**config.mk**
```make
export PLATFORM = ihp-sg13g2
export DESIGN_NAME = ahb_fifo_wr_ctrl
export DESIGN_NICKNAME = d
export VERILOG_FILES = /design/src/rtl/ahb_fifo_wr_ctrl.sv
export SDC_FILE = /design/constraint.sdc
export NUM_CORES = 1
export LEC_CHECK = 0
export ABC_AREA = 1
export CORE_UTILIZATION = 40
export CTS_BUF_LIST = sg13g2_buf_8
export DETAILED_ROUTE_END_ITERATION = 8
export DONT_BUFFER_PORTS = 1
export SLEW_MARGIN = 20
export SYNTH_ARGS = -nofsm -noshare
export SYNTH_HDL_FRONTEND = slang
export SYNTH_SLANG_ARGS = --single-unit
```
**constraint.sdc**
```tcl
create_clock -name w_clk -period 1.65 [get_ports w_clk]
set_clock_uncertainty 0.1 [all_clocks]
set_input_delay 0.33 -clock w_clk [delete_from_list [all_inputs] [get_ports w_clk]]
set_output_delay 0.33 -clock w_clk [all_outputs]
set_load 0.005 [all_outputs]
```
**src/rtl/ahb_fifo_wr_ctrl.sv**
```systemverilog
// AHB-Lite write-only slave front end for an asynchronous FIFO.
// Legal write transfers are captured in the address phase and pushed as
// {addr, size, wdata} in the data phase. The FIFO full flag stretches the
// data phase with wait states. Reads, oversize and misaligned transfers get
// a two-cycle ERROR response and never reach the FIFO.
module ahb_fifo_wr_ctrl #(
  parameter  int ADDR_W  = 32,
  parameter  int DATA_W  = 32,
  localparam int ENTRY_W = ADDR_W + 3 + DATA_W
) (
  input  logic               w_clk,
  input  logic               w_rstn,
  input  logic               HSEL,
  input  logic [1:0]         HTRANS,
  input  logic               HWRITE,
  input  logic [ADDR_W-1:0]  HADDR,
  input  logic [2:0]         HSIZE,
  input  logic [DATA_W-1:0]  HWDATA,
  input  logic               HREADY,
  output logic               HREADYOUT,
  output logic               HRESP,
  input  logic               full,
  output logic               w_inc,
  output logic [ENTRY_W-1:0] w_data,
  output logic [15:0]        wr_cnt
);

  // Largest HSIZE the data bus can carry: 2 (word) on 32 bits, 3 on 64 bits.
  localparam logic [2:0] MAX_SIZE = (DATA_W == 64) ? 3'd3 : 3'd2;

  typedef enum logic [1:0] {
    IDLE = 2'b00,
    DATA = 2'b01,
    ERR1 = 2'b10,
    ERR2 = 2'b11
  } state_t;

  state_t            state_r;
  state_t            state_nxt_s;
  logic [ADDR_W-1:0] addr_q;
  logic [2:0]        size_q;
  logic [15:0]       wr_cnt_r;
  logic              valid_s;
  logic              legal_s;
  logic              capture_s;
  logic              unused_s;

  // True when the low address bits are a multiple of the transfer size.
  function automatic logic is_aligned(input logic [2:0] addr_lo, input logic [2:0] size);
    logic ok;
    case (size)
      3'd0:    ok = 1'b1;
      3'd1:    ok = (addr_lo[0] == 1'b0);
      3'd2:    ok = (addr_lo[1:0] == 2'b00);
      3'd3:    ok = (addr_lo == 3'b000);
      default: ok = 1'b0;
    endcase
    return ok;
  endfunction

  // NONSEQ and SEQ are distinguished only by HTRANS[1]; bit 0 is not needed.
  assign unused_s = HTRANS[0];

  assign valid_s = HSEL & HREADY & HTRANS[1];
  assign legal_s = valid_s & HWRITE & (HSIZE <= MAX_SIZE) & is_aligned(HADDR[2:0], HSIZE);
  assign wr_cnt  = wr_cnt_r;

  // Next-state decode and bus/FIFO outputs; outputs follow state and full directly
  // so a stall or push takes effect in the same cycle the FIFO flag changes.
  always_comb begin
    state_nxt_s = state_r;
    capture_s   = 1'b0;
    HREADYOUT   = 1'b1;
    HRESP       = 1'b0;
    w_inc       = 1'b0;
    w_data      = '0;
    case (state_r)
      IDLE: begin
        if (valid_s) begin
          if (legal_s) begin
            state_nxt_s = DATA;
            capture_s   = 1'b1;
          end else begin
            state_nxt_s = ERR1;
          end
        end else begin
          state_nxt_s = IDLE;
        end
      end
      DATA: begin
        w_data    = {addr_q, size_q, HWDATA};
        HREADYOUT = ~full;
        w_inc     = ~full;
        if (full) begin
          // Master holds HWDATA; retry the push next cycle.
          state_nxt_s = DATA;
        end else if (valid_s) begin
          if (legal_s) begin
            state_nxt_s = DATA;
            capture_s   = 1'b1;
          end else begin
            state_nxt_s = ERR1;
          end
        end else begin
          state_nxt_s = IDLE;
        end
      end
      ERR1: begin
        // First ERROR cycle: wait state so the master can cancel its next transfer.
        HREADYOUT   = 1'b0;
        HRESP       = 1'b1;
        state_nxt_s = ERR2;
      end
      ERR2: begin
        HRESP = 1'b1;
        if (valid_s) begin
          if (legal_s) begin
            state_nxt_s = DATA;
            capture_s   = 1'b1;
          end else begin
            state_nxt_s = ERR1;
          end
        end else begin
          state_nxt_s = IDLE;
        end
      end
      default: begin
        state_nxt_s = IDLE;
      end
    endcase
  end

  // State register; reset drops any pending entry without pushing it.
  always_ff @(posedge w_clk or negedge w_rstn) begin
    if (!w_rstn) begin
      state_r <= IDLE;
    end else begin
      state_r <= state_nxt_s;
    end
  end

  // Address-phase capture of the transfer that will be pushed in its data phase.
  always_ff @(posedge w_clk or negedge w_rstn) begin
    if (!w_rstn) begin
      addr_q <= '0;
      size_q <= 3'd0;
    end else if (capture_s) begin
      addr_q <= HADDR;
      size_q <= HSIZE;
    end else begin
      addr_q <= addr_q;
      size_q <= size_q;
    end
  end

  // Running count of completed pushes, wrapping at 16 bits.
  always_ff @(posedge w_clk or negedge w_rstn) begin
    if (!w_rstn) begin
      wr_cnt_r <= 16'd0;
    end else if (w_inc) begin
      wr_cnt_r <= wr_cnt_r + 16'd1;
    end else begin
      wr_cnt_r <= wr_cnt_r;
    end
  end

endmodule

```
**ihp-sg13g2_excerpts/config.mk**
```make
# Some lines of ihp-sg13g2/config.mk
# A value set with ?= is a default, which the design's own settings replace.
export DONT_USE_CELLS += \
sg13g2_lgcp_1 \
sg13g2_sighold \
sg13g2_slgcp_1 \
sg13g2_dfrbp_2
export MIN_ROUTING_LAYER    ?= Metal2
export MAX_ROUTING_LAYER    ?= Metal5
```
**ihp-sg13g2_excerpts/tech.lef**
```lef
# Some lines of ihp-sg13g2/lef/sg13g2_tech.lef
LAYER Metal1
  TYPE ROUTING ;
  DIRECTION HORIZONTAL ;
  PITCH 0.42 ;
  WIDTH 0.16 ;
END Metal1
LAYER Metal2
  TYPE ROUTING ;
  DIRECTION VERTICAL ;
  PITCH 0.48 ;
  WIDTH 0.20 ;
END Metal2
LAYER Metal3
  TYPE ROUTING ;
  DIRECTION HORIZONTAL ;
  PITCH 0.42 ;
  WIDTH 0.20 ;
END Metal3
LAYER Metal4
  TYPE ROUTING ;
  DIRECTION VERTICAL ;
  PITCH 0.48 ;
  WIDTH 0.20 ;
END Metal4
LAYER Metal5
  TYPE ROUTING ;
  DIRECTION HORIZONTAL ;
  PITCH 0.42 ;
  WIDTH 0.20 ;
END Metal5
# Some lines of ihp-sg13g2/lef/sg13g2_stdcell.lef
SITE CoreSite
  CLASS CORE ;
  SIZE 0.48 BY 3.78 ;
END CoreSite
```
**ihp-sg13g2_excerpts/setRC.tcl**
```tcl
# Some lines of ihp-sg13g2/setRC.tcl
# kohm/um and pF/um, for estimates until the routed wires are extracted.
set_layer_rc -layer Metal2 -resistance 2.53519E-03 -capacitance 1.69121E-04
set_layer_rc -layer Metal3 -resistance 1.54329E-03 -capacitance 1.82832E-04
set_layer_rc -layer Metal4 -resistance 6.31424E-04 -capacitance 1.66454E-04
set_layer_rc -layer Metal5 -resistance 6.84051E-04 -capacitance 8.57431E-05
set_wire_rc -signal -resistance 2.07259E-03 -capacitance 1.73072E-04
set_wire_rc -clock -resistance 2.48603E-03 -capacitance 1.44812E-04
```
**ihp-sg13g2_excerpts/cells.lib**
```liberty
/* Parts of the Liberty data used for synthesis and timing (excerpt, values as in the source).
   Cells: for some kinds of gate, the type with the most instances after synthesis (run 1). Some
   cells of the worst setup path after layout (run 1) are included. Some of that path's arcs have
   their delay table, in full. Of an arc's conditions, only those that set its delay on the path are
   kept. Other cells, attributes and tables are omitted. */
/* ihp-sg13g2/lib/sg13g2_stdcell_typ_1p20V_25C.lib */
library (sg13g2_stdcell_typ_1p20V_25C) {
  delay_model : table_lookup;
  capacitive_load_unit (1,pf);
  leakage_power_unit : "1pW";
  time_unit : "1ns";
  voltage_unit : "1V";
  nom_temperature : 25;
  nom_voltage : 1.2;
  operating_conditions (sg13g2_stdcell_typ_1p20V_25C) {
    process : 1;
    temperature : 25;
    voltage : 1.2;
  }
  lu_table_template (TIMING_DELAY_7x7ds1) {
    variable_1 : input_net_transition;
    variable_2 : total_output_net_capacitance;
  }
  cell (sg13g2_dfrbpq_1) {
    area : 48.9888;
    cell_leakage_power : 510.516;
    pin (Q) {
      direction : "output";
      function : "IQ";
    }
    pin (CLK) {
      direction : "input";
      capacitance : 0.00276968;
      rise_capacitance : 0.00296935;
      fall_capacitance : 0.00253673;
    }
    pin (D) {
      direction : "input";
      capacitance : 0.00141962;
      rise_capacitance : 0.00140953;
      fall_capacitance : 0.00142972;
    }
    pin (RESET_B) {
      direction : "input";
      capacitance : 0.00508666;
      rise_capacitance : 0.00509659;
      fall_capacitance : 0.00507838;
    }
    ff (IQ,IQN) {
      clear : "RESET_B'";
      clocked_on : "CLK";
      next_state : "D";
    }
  }
  cell (sg13g2_mux2_1) {
    area : 18.144;
    cell_leakage_power : 246.339;
    pin (X) {
      direction : "output";
      function : "(!S*A0)+(S*A1)";
    }
    pin (A0) {
      direction : "input";
      capacitance : 0.00278055;
      rise_capacitance : 0.00282301;
      fall_capacitance : 0.00273808;
    }
    pin (A1) {
      direction : "input";
      capacitance : 0.00288461;
      rise_capacitance : 0.0029269;
      fall_capacitance : 0.00284232;
    }
    pin (S) {
      direction : "input";
      capacitance : 0.00505031;
      rise_capacitance : 0.00509659;
      fall_capacitance : 0.00500403;
    }
  }
  cell (sg13g2_nand3_1) {
    area : 9.072;
    pin (Y) {
      direction : "output";
      function : "!(A*B*C)";
      timing () {
        related_pin : "A";
        timing_sense : negative_unate;
        timing_type : combinational;
        cell_fall (TIMING_DELAY_7x7ds1) {
          index_1 ("0.0186, 0.0966, 0.174, 0.3294, 0.6408, 1.263, 2.5074");
          index_2 ("0.001, 0.0234, 0.039, 0.0648, 0.108, 0.18, 0.3");
          values ( \
            "0.0439296, 0.180243, 0.273306, 0.426913, 0.684112, 1.11264, 1.82685", \
            "0.0694206, 0.217081, 0.310674, 0.464647, 0.722055, 1.15111, 1.86538", \
            "0.0856332, 0.252329, 0.347774, 0.502035, 0.759518, 1.18809, 1.90242", \
            "0.108146, 0.311207, 0.416124, 0.575859, 0.834069, 1.2623, 1.97746", \
            "0.140848, 0.401689, 0.527262, 0.708536, 0.98259, 1.41476, 2.12781", \
            "0.187646, 0.531913, 0.692326, 0.915855, 1.23504, 1.70455, 2.43509", \
            "0.254861, 0.712685, 0.926169, 1.21319, 1.61689, 2.17871, 2.99382" \
          );
        }
      }
    }
    pin (A) {
      direction : "input";
      capacitance : 0.00287977;
      rise_capacitance : 0.00291574;
      fall_capacitance : 0.0028438;
    }
    pin (B) {
      direction : "input";
      capacitance : 0.00300949;
      rise_capacitance : 0.00311491;
      fall_capacitance : 0.00290407;
    }
    pin (C) {
      direction : "input";
      capacitance : 0.00297917;
      rise_capacitance : 0.00310025;
      fall_capacitance : 0.00285809;
    }
  }
  cell (sg13g2_nor2b_1) {
    area : 9.072;
    cell_leakage_power : 130.258;
    pin (Y) {
      direction : "output";
      function : "!(A+!B_N)";
    }
    pin (A) {
      direction : "input";
      capacitance : 0.00292348;
      rise_capacitance : 0.00299738;
      fall_capacitance : 0.00284958;
    }
    pin (B_N) {
      direction : "input";
      capacitance : 0.00226593;
      rise_capacitance : 0.00229613;
      fall_capacitance : 0.00223574;
    }
  }
  cell (sg13g2_nor3_2) {
    area : 16.3296;
    pin (Y) {
      direction : "output";
      function : "!(A+B+C)";
      timing () {
        related_pin : "B";
        timing_sense : negative_unate;
        timing_type : combinational;
        cell_rise (TIMING_DELAY_7x7ds1) {
          index_1 ("0.0186, 0.0966, 0.174, 0.3294, 0.6408, 1.263, 2.5074");
          index_2 ("0.001, 0.0468, 0.078, 0.1296, 0.216, 0.36, 0.6");
          values ( \
            "0.0646975, 0.269395, 0.406645, 0.633352, 1.01275, 1.64505, 2.69874", \
            "0.0892436, 0.298488, 0.43628, 0.663492, 1.04352, 1.67575, 2.72967", \
            "0.103805, 0.324675, 0.46273, 0.689967, 1.07028, 1.70316, 2.75697", \
            "0.121817, 0.374676, 0.516109, 0.744561, 1.12484, 1.75806, 2.81241", \
            "0.144463, 0.459076, 0.61494, 0.853322, 1.23753, 1.87139, 2.92623", \
            "0.178861, 0.584793, 0.771326, 1.04058, 1.44919, 2.09473, 3.1501", \
            "0.233236, 0.762208, 1.00207, 1.33103, 1.8054, 2.50736, 3.5984" \
          );
        }
      }
    }
    pin (A) {
      direction : "input";
      capacitance : 0.00575969;
      rise_capacitance : 0.00569391;
      fall_capacitance : 0.00582547;
    }
    pin (B) {
      direction : "input";
      capacitance : 0.0057518;
      rise_capacitance : 0.00575015;
      fall_capacitance : 0.00575344;
    }
    pin (C) {
      direction : "input";
      capacitance : 0.00557185;
      rise_capacitance : 0.00574315;
      fall_capacitance : 0.00540054;
    }
  }
  cell (sg13g2_xnor2_1) {
    area : 14.5152;
    pin (Y) {
      direction : "output";
      function : "!(A^B)";
      timing () {
        related_pin : "B";
        timing_sense : positive_unate;
        timing_type : combinational;
        when : "A";
        cell_fall (TIMING_DELAY_7x7ds1) {
          index_1 ("0.0186, 0.0966, 0.174, 0.3294, 0.6408, 1.263, 2.5074");
          index_2 ("0.001, 0.0234, 0.039, 0.0648, 0.108, 0.18, 0.3");
          values ( \
            "0.0719399, 0.16319, 0.226812, 0.332832, 0.510714, 0.807499, 1.30246", \
            "0.103958, 0.197621, 0.261463, 0.36738, 0.544958, 0.841922, 1.3369", \
            "0.124748, 0.219568, 0.283388, 0.389361, 0.566959, 0.863857, 1.35867", \
            "0.154555, 0.252014, 0.315671, 0.421833, 0.598694, 0.895938, 1.39053", \
            "0.19492, 0.296388, 0.360298, 0.466335, 0.643191, 0.939194, 1.43381", \
            "0.244924, 0.354675, 0.419307, 0.524735, 0.701758, 0.997893, 1.49123", \
            "0.304219, 0.432399, 0.497355, 0.60497, 0.782212, 1.07803, 1.5721" \
          );
        }
      }
    }
    pin (A) {
      direction : "input";
      capacitance : 0.00562179;
      rise_capacitance : 0.00565498;
      fall_capacitance : 0.0055886;
    }
    pin (B) {
      direction : "input";
      capacitance : 0.00508831;
      rise_capacitance : 0.00510961;
      fall_capacitance : 0.00506701;
    }
  }
}
```
# Word-level counts from Yosys, hierarchy flattened
# Cells that the tools add are included.
# word_totals
regBits,53
latchBits,0
ram_bits,0
romBits,0
output_inout_bits,86
wordCells,38
memories,0
# op_classes
n_addsub,1
n_mul,0
n_div,0
n_lt_le_gt_ge,1
n_eq_ne,6
shifts,0
n_mux,13
bitwise,7
reduce_logical,6
# ops
op,n
$mux 67,1
$add 16x1->16 const B,1
$eq 3x2->1 const B,2
$logic_not 3->1,2
$mux 2,3
$pmux 2 s3,1
$and 1x1->1,5
$mux 1,5
$eq 2x2->1 const B,2
$logic_not 2->1,2
$pmux 1 s2,2
$pmux 1 s4,1
$reduce_or 2->1,2
$eq 3x1->1 const B,1
$le 3x2->1 const B,1
$eq 2x1->1 const B,1
$not 1->1,2

# Longest topological paths before layout
# Gate-level depths: netlist (run 1).
# logic_depth
ltp_word,9
mapped_depth,9

# Least setup slack after synthesis (run 1)
# No wires, ideal clock.
# synth_timing
path_kind,input -> register
startpoint,in full
endpoint,"reg wr_cnt_r[14], in the netlist wr_cnt[14]"
setup_time_ps,123
arrival_time_ps,1463
path_slack_ps,-36
path_stages,7
n_path_buf,0
cell_sequence,nor3_2 nand3_1 nor3_2 nand4_1 nor3_2 nand4_1 xnor2_1
# synth_between
elab_chain_cells,2
# synth_lines
item,line,text
start: declaration,22,"input logic full,"
$not 1->1,93,w_inc = ~full;
$mux 1,77,case (state_r)
end signal: assignment,161,wr_cnt_r <= wr_cnt_r + 16'd1;
end signal: assignment,163,wr_cnt_r <= wr_cnt_r;
end: declaration,42,logic [15:0] wr_cnt_r;
# No other way between the ends.
# A chain may end at the register's enable or synchronous reset.

# Final worst setup path (run 1)
# layout_timing
startpoint,reg state_r[1]
endpoint,"reg wr_cnt_r[14], in the netlist wr_cnt[14]"
# layout_between
elab_chain_cells,2
# layout_lines
item,line,text
start: declaration,38,state_t state_r;
start signal: assignment,138,state_r <= state_nxt_s;
$eq 2x1->1,77,
$mux 1,77,
# No other way between the ends.

# Cells and area after synthesis (run 1), for the excerpt's cell types
# synth_cells_by_type
lib_cell,n,area_um2
nor2b_1,73,662.3
dfrbpq_1,53,2596.4
mux2_1,30,544.3
xnor2_1,7,101.6
nand3_1,4,36.3
nor3_2,3,49.0
other types (12),60,493.5
total,230,4483.4

# Worst setup path after layout (run 1), arc by arc
# With extracted wires. A load is pins plus wire; the timer also models wire resistance, so a delay can differ from the table's value at that load.
# layout_path_start
path_kind,register -> register
launch_clk_at_ns,0.1746
# layout_arcs
lib_cell,pins,edge_in_out,wire_delay_in_ns,in_slew_ns,fanout,output_load_pF,cell_delay_ns
dfrbpq_1,CLK -> Q,rise -> fall,0.0000,0.0317,4,0.0239,0.2164
nor3_2,A -> Y,fall -> rise,0.0001,0.0790,2,0.0108,0.1336
nand3_1,A -> Y,rise -> fall,0.0002,0.1024,2,0.0097,0.1285
nor3_2,B -> Y,fall -> rise,0.0001,0.1099,2,0.0093,0.1301
nand4_1,A -> Y,rise -> fall,0.0001,0.0992,2,0.0115,0.1715
nor3_2,B -> Y,fall -> rise,0.0001,0.1621,5,0.0191,0.1882
buf_1,A -> X,rise -> rise,0.0003,0.1596,2,0.0093,0.1246
nand4_1,A -> Y,rise -> fall,0.0001,0.0501,1,0.0070,0.1164
xnor2_1,B -> Y,fall -> fall,0.0001,0.1191,1,0.0017,0.1128
# layout_path_end
arrival_time_ns,1.4976
t_required_ns,1.6064
path_slack_ns,0.1088

==> impl_metrics.py, run 1 <==
metrics = {
    "setup_path": {
        "worst-path-buf-inv": 1,
        "cp_cell_sequence": "nor3_2, nand3_1, nor3_2, nand4_1, nor3_2, buf_1, nand4_1, xnor2_1",
        "cp.required_ps": 1610,
        "cp_top_family": "simple AND/OR/NAND/NOR gates",
        "worstSetupPathType": "flip-flop to flip-flop",
        "start_kind": "flip-flop",
        "slowest_stage": "dfrbpq_1",
        "reg2reg_depth": 8,
        "cp_max_fo": 5,
        "arrival_ps": 1500,
        "path_common_cell": "nor3_2",
        "end_kind": "flip-flop",
        "slowest_delay_ps": 220,
        "cp_num_cells": 8,
    },
    "placement": {
        "gp_congestion": 0.534,
        "port_buffers": 0,
        "dp_cells": 242,
        "hpwl_um": 7640,
        "place_area_um2": 4620,
    },
    "clock_network": {
        "insertion_delay_ps": 170,
        "cts_buffers": 9,
        "cts_tree": "done",
        "clk_pin_slew_worst_paths_ps": 30,
        "clock-root-buffer": "buf_8",
        "ctsLongestPathBuffers": 2,
        "hold_buffers": 0,
        "cts_max_level": 3,
        "cts_sinks": 53,
    },
    "grt": {
        "grt_max_degree": 54,
        "top_usage_layer": "Metal2",
        "grt_pass1_vias": 1725,
        "grtUsageTotal": 0.0645,
        "antenna_found_initial": 0,
        "grt_pass1_wl_um": 13700,
        "grtUsagemetal2": 0.160,
        "metal4_usage": 0,
        "grt_overflow": 0,
        "grtUsagemetal3": 0.104,
    },
    "finish": {
        "stdcell_count": 260,
        "final_cell_mix": "nor2b_1, dfrbpq_1, mux2_1",
        "drive_gt1_frac": 0.0885,
        "final_common_cell": "nor2b_1",
        "syn_to_final_growth_pct": 9.15,
        "nets": 334,
        "antenna_cells": 0,
        "fin_area_um2": 4890,
    },
    "synthesis": {
        "seq_area_frac_synth": 0.579,
        "post-synth-top-area-fraction": 0.579,
        "yosysWarnings": 1,
        "synth_fp_nets": 305,
        "yosys.area.top_type": "dfrbpq_1",
        "postSynthCellCount": 230,
        "syn_avg_cell_area_um2": 19.5,
        "synth_seq_cells": 53,
        "synth.cell_area_um2": 4480,
        "ys_types": 18,
        "ys_top_cells_by_area": "dfrbpq_1, nor2b_1, mux2_1, xnor2_1, buf_1",
    },
    "sta": {
        "slew_violations": 0,
        "fmax_mhz": 649,
        "hold_violations": 0,
        "setup_viol": 0,
        "drv_fanout": 0,
        "period_share": 0.934,
        "period_minus_slack_ps": 1540,
        "worst_pin_slew_ps": 255,
        "maxSlewHeadroom": 0.898,
    },
    "die": {
        "die_height_um": 141,
        "core_area_um2": 10800,
        "die_w_um": 141,
        "die_area_um2": 19800,
        "io-pin-count": 161,
        "tapCellCount": 0,
        "num_rows": 27,
        "start_util": 0.416,
    },
    "route": {
        "wl_per_cell_um": 36.2,
        "routed_via_density": 6.13,
        "first_pass_iters": 4,
        "via_count": 1594,
        "drt_iter0_markers": 56,
        "drtAntennaViolNets": 0,
        "drt-total-wl_um": 9400,
        "post-route-drc-count": 0,
    },
    "pwr": {
        "power_density_nw_per_um2": 735,
        "ir_worst_vdd_uv": 5640,
        "leakage_nw": 394,
    },
    "run": {
        "drv_cap": 0,
    },
    "run_status": {
        "status": "complete, no violations",
    },
    "hold_path": {
        "hp-class": "primary input to asynchronous set/reset pin",
    },
}
==> per-stage QoR <==
step	util	setup TNS, ps	hold WS (ps)	power, W	setup slack [ps]
after floorplan	-	-113	149	0.00270	-36.2
after global placement	0.428	0	176	0.00290	97.7
after detailed placement	0.428	0	179	0.00291	24.0
after CTS	0.449	0	155	0.00363	83.3
after global routing	0.454	-21.2	141	0.00377	-16.5
final	0.454	0	156	0.00360	109
==> synthesized netlist by cell type <==
| library cell | count |
|---|---|
| nor2b_1 | 73 |
| nand2b_1 | 3 |
| nand4_1 | 3 |
| o21ai_1 | 7 |
| inv_4 | 1 |
| a21oi_1 | 6 |
| nand3_1 | 4 |
| inv_1 | 11 |
| dfrbpq_1 | 53 |
| xor2_1 | 4 |
| nor2_1 | 2 |
| xnor2_1 | 7 |
| and2_1 | 1 |
| nor3_2 | 3 |
| mux2_1 | 30 |
| nand2_1 | 10 |
| buf_1 | 11 |
| nor4_1 | 1 |
==> what timing repair did <==
action                                  in CTS  in global routing
endpoints found under the setup margin       0                  4
setup buffers                                0                  6
gates resized for setup                      0                  2
==> layout make-up <==
class | instances | area (um^2)
fillers | 631 | 5880
flip-flops and latches | 53 | 2600
multi-input cells | 154 | 1740
repair buffers | 29 | 256
clock buffers | 9 | 212
inverters | 12 | 70.8
clock inverters | 3 | 16.3
==> kinds of logic after synthesis <==
logic type             count (synthesis)  synth area share
buffers and inverters                 23            0.0336
AO/OA/AOI/OAI                         13            0.0263
multiplexers                          30             0.121
XOR/XNOR                              11            0.0356
flip-flops                            53             0.579
AND/OR/NAND/NOR                      100             0.204
==> power by group <==
group	total, W	switching, W	internal (W)
logic	0.000632	0.000306	0.000326
clock network	0.000708	0.000301	0.000407
registers	0.00226	0.000107	0.00215
total	0.00360	0.000714	0.00288
==> worst register-to-register path, stage delays in order (launching register included) <==
cell and delay [ps]:
dfrbpq_1 220, nor3_2 130, nand3_1 130, nor3_2 130, nand4_1 170, nor3_2 190, buf_1 120, nand4_1 120
xnor2_1 110
==> metal layers <==
layer   vias up  wire length (um)
Metal1      846                 -
Metal2      740              5150
Metal3        8              4220
Metal4        0                28
Metal5        -                 0
==> registers in the layout, summed over array words and instances (netlist names) <==
signal,flops
addr_q,32
size_q,3
state_r,2
wr_cnt,16
==> final timing paths <==
check	slack [ps]	start	end
max in group asynchronous	1260	w_rstn	addr_q[3]$_DFFE_PN0P_
min in group w_clk	180	HADDR[22]	addr_q[22]$_DFFE_PN0P_
worst max register to register	110	state_r[1]$_DFF_PN0_	wr_cnt[14]$_DFFE_PN0P_
worst min-delay path	160	w_rstn	wr_cnt[12]$_DFFE_PN0P_
worst max-delay path	110	state_r[1]$_DFF_PN0_	wr_cnt[14]$_DFFE_PN0P_
worst min register to register	180	size_q[2]$_DFFE_PN0P_	size_q[2]$_DFFE_PN0P_
Note: power is estimated with default switching activity, not from simulation.
==> run 2: changes to the inputs <==
Clock period 1.65 ns to 1.9 ns, I/O delays scaled along.
==> impl_metrics.py, run 2 (synthesis results as in run 1) <==
metrics = {
    "finish": {
        "stdcell_count": 254,
        "syn_to_final_growth_pct": 7.65,
        "final_common_cell": "nor2b_1",
        "antenna_cells": 0,
        "final_cell_mix": "nor2b_1, dfrbpq_1, mux2_1",
        "regMostFlops": "addr_q",
        "nets": 328,
        "drive_gt1_frac": 0.0669,
        "largest_register_ffs": 32,
    },
    "die": {
        "core_area_um2": 10800,
        "die_w_um": 141,
        "die_height_um": 141,
        "start_util": 0.416,
        "die_area_um2": 19800,
        "num_rows": 27,
        "tapCellCount": 0,
        "io-pin-count": 161,
    },
    "pwr": {
        "p_sw_frac": 0.201,
        "p_comb_frac": 0.167,
        "leakage_nw": 397,
        "ir_worst_vdd_uv": 4630,
        "switchingPower_w": 0.000624,
        "power_density_nw_per_um2": 642,
        "p_int_w": 0.00247,
        "seq_power_share": 0.634,
        "clock_power_share": 0.199,
    },
    "placement": {
        "gp_congestion": 0.542,
        "port_buffers": 0,
        "dp_cells": 242,
        "pre_cts_ws_ps": 195,
        "hpwl_um": 7620,
    },
    "sta": {
        "drv_fanout": 0,
        "worst_pin_slew_ps": 238,
        "setup_viol": 0,
        "finalSetupTns_ps": 0,
        "rsz0062_at_grt": "false",
        "hold_violations": 0,
        "slew_violations": 0,
        "fin_ws_ps": 223,
        "maxSlewHeadroom": 0.905,
        "fmax_mhz": 596,
        "period_minus_slack_ps": 1680,
        "period_share": 0.883,
    },
    "run_status": {
        "status": "complete, no violations",
    },
    "route": {
        "wl_metal2_um": 4950,
        "via_count": 1550,
        "first_pass_iters": 4,
        "routed_via_density": 6.10,
        "drtAntennaViolNets": 0,
        "drt_iter0_markers": 46,
        "wl_metal3_um": 4350,
        "post-route-drc-count": 0,
        "metal4_length_um": 3,
        "wl_per_cell_um": 36.6,
        "drt-total-wl_um": 9310,
    },
    "setup_path": {
        "end_kind": "primary output",
        "start_kind": "flip-flop",
        "arrival_ps": 1200,
        "cp_max_fo": 8,
        "cp.required_ps": 1420,
        "worstSetupPathType": "flip-flop to primary output",
    },
    "clock_network": {
        "clk_pin_slew_worst_paths_ps": 30,
        "insertion_delay_ps": 170,
        "cts_tree": "done",
        "post-cts-setup-buffers": 0,
        "hold_buffers": 0,
        "cts_buffers": 9,
        "cts_sinks": 53,
        "cts_max_level": 3,
        "clock-root-buffer": "buf_8",
        "ctsLongestPathBuffers": 2,
        "cts_resized": 0,
    },
    "grt": {
        "grt_pass1_vias": 1723,
        "grt_max_degree": 54,
        "grtUsageTotal": 0.0641,
        "grt_pass1_wl_um": 13800,
        "antenna_found_initial": 0,
        "grt_overflow": 0,
    },
    "run": {
        "drv_cap": 0,
    },
    "hold_path": {
        "hp-class": "flip-flop to flip-flop",
    },
}
[run 2: changes by cell type in the layout (fill, tap and decap cells not counted), sizes merged]
cell | previous run | this run
buf | 38 | 32
[run 2: worst max-delay path, stage by stage, from the launching register on]
cell and delay [ps]:
dfrbpq_1 220, nor2_1 120, inv_1 140, buf_2 160, buf_1 120, buf_1 140
nor2b_1 130
[run 2: layout make-up]
class                           instances  area, um^2
Inverter                               12        70.8
Clock buffer                            9         212
Timing Repair Buffer                   23         194
Clock inverter                          3        16.3
Sequential cell                        53        2600
Multi-Input combinational cell        154        1740
Fill cell                             640        5950
[run 2: worst paths after layout]
| check | from | to | slack (ps) | depth (start not counted) |
|---|---|---|---|---|
| setup / recovery | state_r[1]$_DFF_PN0_ | w_data[60] | 220 | 6 |
| hold / removal | size_q[2]$_DFFE_PN0P_ | size_q[2]$_DFFE_PN0P_ | 170 | 2 |
| setup reg to reg | wr_cnt[0]$_DFFE_PN0P_ | wr_cnt[14]$_DFFE_PN0P_ | 300 | 8 |
| hold reg to reg | size_q[2]$_DFFE_PN0P_ | size_q[2]$_DFFE_PN0P_ | 170 | 2 |
| max in group asynchronous | w_rstn | wr_cnt[9]$_DFFE_PN0P_ | 1460 | 0 |
| min in group asynchronous | w_rstn | wr_cnt[12]$_DFFE_PN0P_ | 210 | 0 |
[run 2: power groups by stage]
| stage | Combinational, W | Sequential (W) | Clock (W) |
|---|---|---|---|
| floorplan | 0.000401 | 0.00195 | 0 |
| global placement | 0.000513 | 0.00198 | 0 |
| detailed placement | 0.000527 | 0.00198 | 0 |
| CTS | 0.000531 | 0.00197 | 0.000633 |
| global route | 0.000579 | 0.00199 | 0.000675 |
| finish | 0.000517 | 0.00196 | 0.000616 |
[run 2: metal layers]
layer   share of wire  GRT usage  vias up
Metal5              0          0        -
Metal3           0.47      0.106        2
Metal2           0.53      0.156      716
Metal1              -          -      832
Metal4        0.00032          0        0
[run 2: stage by stage]
step	hold WS, ps	total power (W)	area, um^2	utilization
final	174	0.00310	4830	0.448
after floorplan	149	0.00235	4480	-
after global placement	159	0.00249	4600	0.427
after CTS	177	0.00313	4830	0.448
after global routing	189	0.00324	4830	0.448
after detailed placement	161	0.00251	4600	0.427
==> run 3: changes to the inputs <==
Settings changed: MAX_ROUTING_LAYER from default to Metal4.
==> impl_metrics.py, run 3 (synthesis results as in run 1) <==
metrics = {
    "die": {
        "tapCellCount": 0,
        "die_area_um2": 19800,
        "start_util": 0.416,
        "io-pin-count": 161,
        "num_rows": 27,
        "die_height_um": 141,
        "die_w_um": 141,
        "core_area_um2": 10800,
    },
    "sta": {
        "rsz0062_at_grt": "false",
        "period_share": 0.888,
        "maxSlewHeadroom": 0.905,
        "setup_viol": 0,
        "fmax_mhz": 593,
        "hold_violations": 0,
        "finalSetupTns_ps": 0,
        "worst_pin_slew_ps": 238,
        "drv_fanout": 0,
        "slew_violations": 0,
        "period_minus_slack_ps": 1690,
    },
    "clock_network": {
        "cts_sinks": 53,
        "cts_resized": 0,
        "insertion_delay_ps": 170,
        "cts_tree": "done",
        "clock-root-buffer": "buf_8",
        "cts_buffers": 9,
        "ctsLongestPathBuffers": 2,
        "post-cts-setup-buffers": 0,
        "cts_max_level": 3,
        "hold_buffers": 0,
        "clk_pin_slew_worst_paths_ps": 30,
    },
    "setup_path": {
        "reg2reg_depth": 8,
        "slowest_delay_ps": 220,
        "path_common_cell": "buf_1",
        "cp.required_ps": 1420,
        "cp_cell_sequence": "nor2_1, inv_1, buf_2, buf_1, buf_1, nor2b_1",
        "cp_max_fo": 8,
        "worstSetupPathType": "flip-flop to primary output",
        "rrSetupSlack_ps": 300,
        "end_kind": "primary output",
        "worst-path-buf-inv": 4,
        "r2r-end": "wr_cnt[14]$_DFFE_PN0P_",
        "slowest_stage": "dfrbpq_1",
        "cp_top_family": "buffers and inverters",
        "arrival_ps": 1210,
        "regToRegStartpoint": "wr_cnt[0]$_DFFE_PN0P_",
        "start_kind": "flip-flop",
    },
    "route": {
        "wl_per_cell_um": 36.7,
        "via_count": 1551,
        "post-route-drc-count": 0,
        "drt-total-wl_um": 9320,
        "drtAntennaViolNets": 0,
        "drt_iter0_markers": 54,
        "first_pass_iters": 4,
        "routed_via_density": 6.11,
    },
    "pwr": {
        "p_sw_frac": 0.202,
        "leakage_nw": 397,
        "ir_worst_vdd_uv": 4620,
        "switchingPower_w": 0.000625,
        "power_density_nw_per_um2": 642,
        "power_w": 0.00310,
        "seq_power_share": 0.634,
        "p_int_w": 0.00247,
        "clock_power_share": 0.199,
        "p_comb_frac": 0.167,
    },
    "finish": {
        "regMostFlops": "addr_q",
        "final_common_cell": "nor2b_1",
        "syn_to_final_growth_pct": 7.65,
        "largest_register_ffs": 32,
        "drive_gt1_frac": 0.0669,
        "nets": 328,
        "antenna_cells": 0,
        "fillers": 640,
        "final_cell_mix": "nor2b_1, dfrbpq_1, mux2_1",
    },
    "grt": {
        "grtUsageTotal": 0.0892,
        "antenna_found_initial": 0,
        "grt_pass1_wl_um": 13800,
        "grt_max_degree": 54,
        "grt_pass1_vias": 1736,
        "grt_overflow": 0,
    },
    "run": {
        "drv_cap": 0,
    },
    "hold_path": {
        "min-delay-start": "size_q[2]$_DFFE_PN0P_",
        "hp-class": "flip-flop to flip-flop",
        "min_to": "size_q[2]$_DFFE_PN0P_",
        "hold_depth": 2,
    },
    "placement": {
        "gp_congestion": 0.678,
        "port_buffers": 0,
        "hpwl_um": 7620,
    },
    "run_status": {
        "status": "complete, no violations",
    },
}
[run 3: per-layer routing]
layer   wire length [um]  track usage  part of all wire  vias to the layer above
Metal1                 -            -                 -                      831
Metal2              4970        0.156              0.53                      714
Metal3              4340        0.106              0.47                        6
Metal4                12            0            0.0013                        0
Metal5                 0            -                 0                        -
[run 3: through the flow]
step	utilization	instances	hold slack [ps]	setup WS (ps)	instance area, um^2
after detailed placement	0.427	242	161	195	4600
after CTS	0.448	254	177	187	4830
after floorplan	-	230	149	164	4480
after global routing	0.448	254	189	94.8	4830
after global placement	0.427	242	159	227	4600
final	0.448	254	174	213	4830
[run 3: layout make-up]
| class | instances | area [um^2] | share of cell area |
|---|---|---|---|
| Inverter | 12 | 70.8 | 0.0147 |
| Multi-Input combinational cell | 154 | 1740 | 0.360 |
| Clock inverter | 3 | 16.3 | 0.00338 |
| Clock buffer | 9 | 212 | 0.0440 |
| Timing Repair Buffer | 23 | 194 | 0.0402 |
| Sequential cell | 53 | 2600 | 0.538 |
[run 3: power groups by stage]
stage	clock network, W	logic (W)	registers (W)
global route	0.000675	0.000579	0.00199
global placement	0	0.000513	0.00198
finish	0.000617	0.000518	0.00196
CTS	0.000633	0.000531	0.00197
floorplan	0	0.000401	0.00195
detailed placement	0	0.000527	0.00198
[run 3: worst min-delay path, cell delays in order, from the launching register on]
cell      delay [ps]
dfrbpq_1         170
inv_1             40
a21oi_1           30
[run 3: how the worst max path moves through the flow]
stage | slack (ps) | endpoint | depth (start not counted) | from
detailed placement | 200 | wr_cnt[15]$_DFFE_PN0P_ | 7 | full
global route | 90 | wr_cnt[13]$_DFFE_PN0P_ | 8 | wr_cnt[0]$_DFFE_PN0P_
CTS | 190 | w_data[60] | 6 | state_r[1]$_DFF_PN0_
global placement | 230 | wr_cnt[14]$_DFFE_PN0P_ | 7 | full
finish | 210 | w_data[60] | 6 | state_r[1]$_DFF_PN0_
floorplan | 160 | wr_cnt[14]$_DFFE_PN0P_ | 7 | full
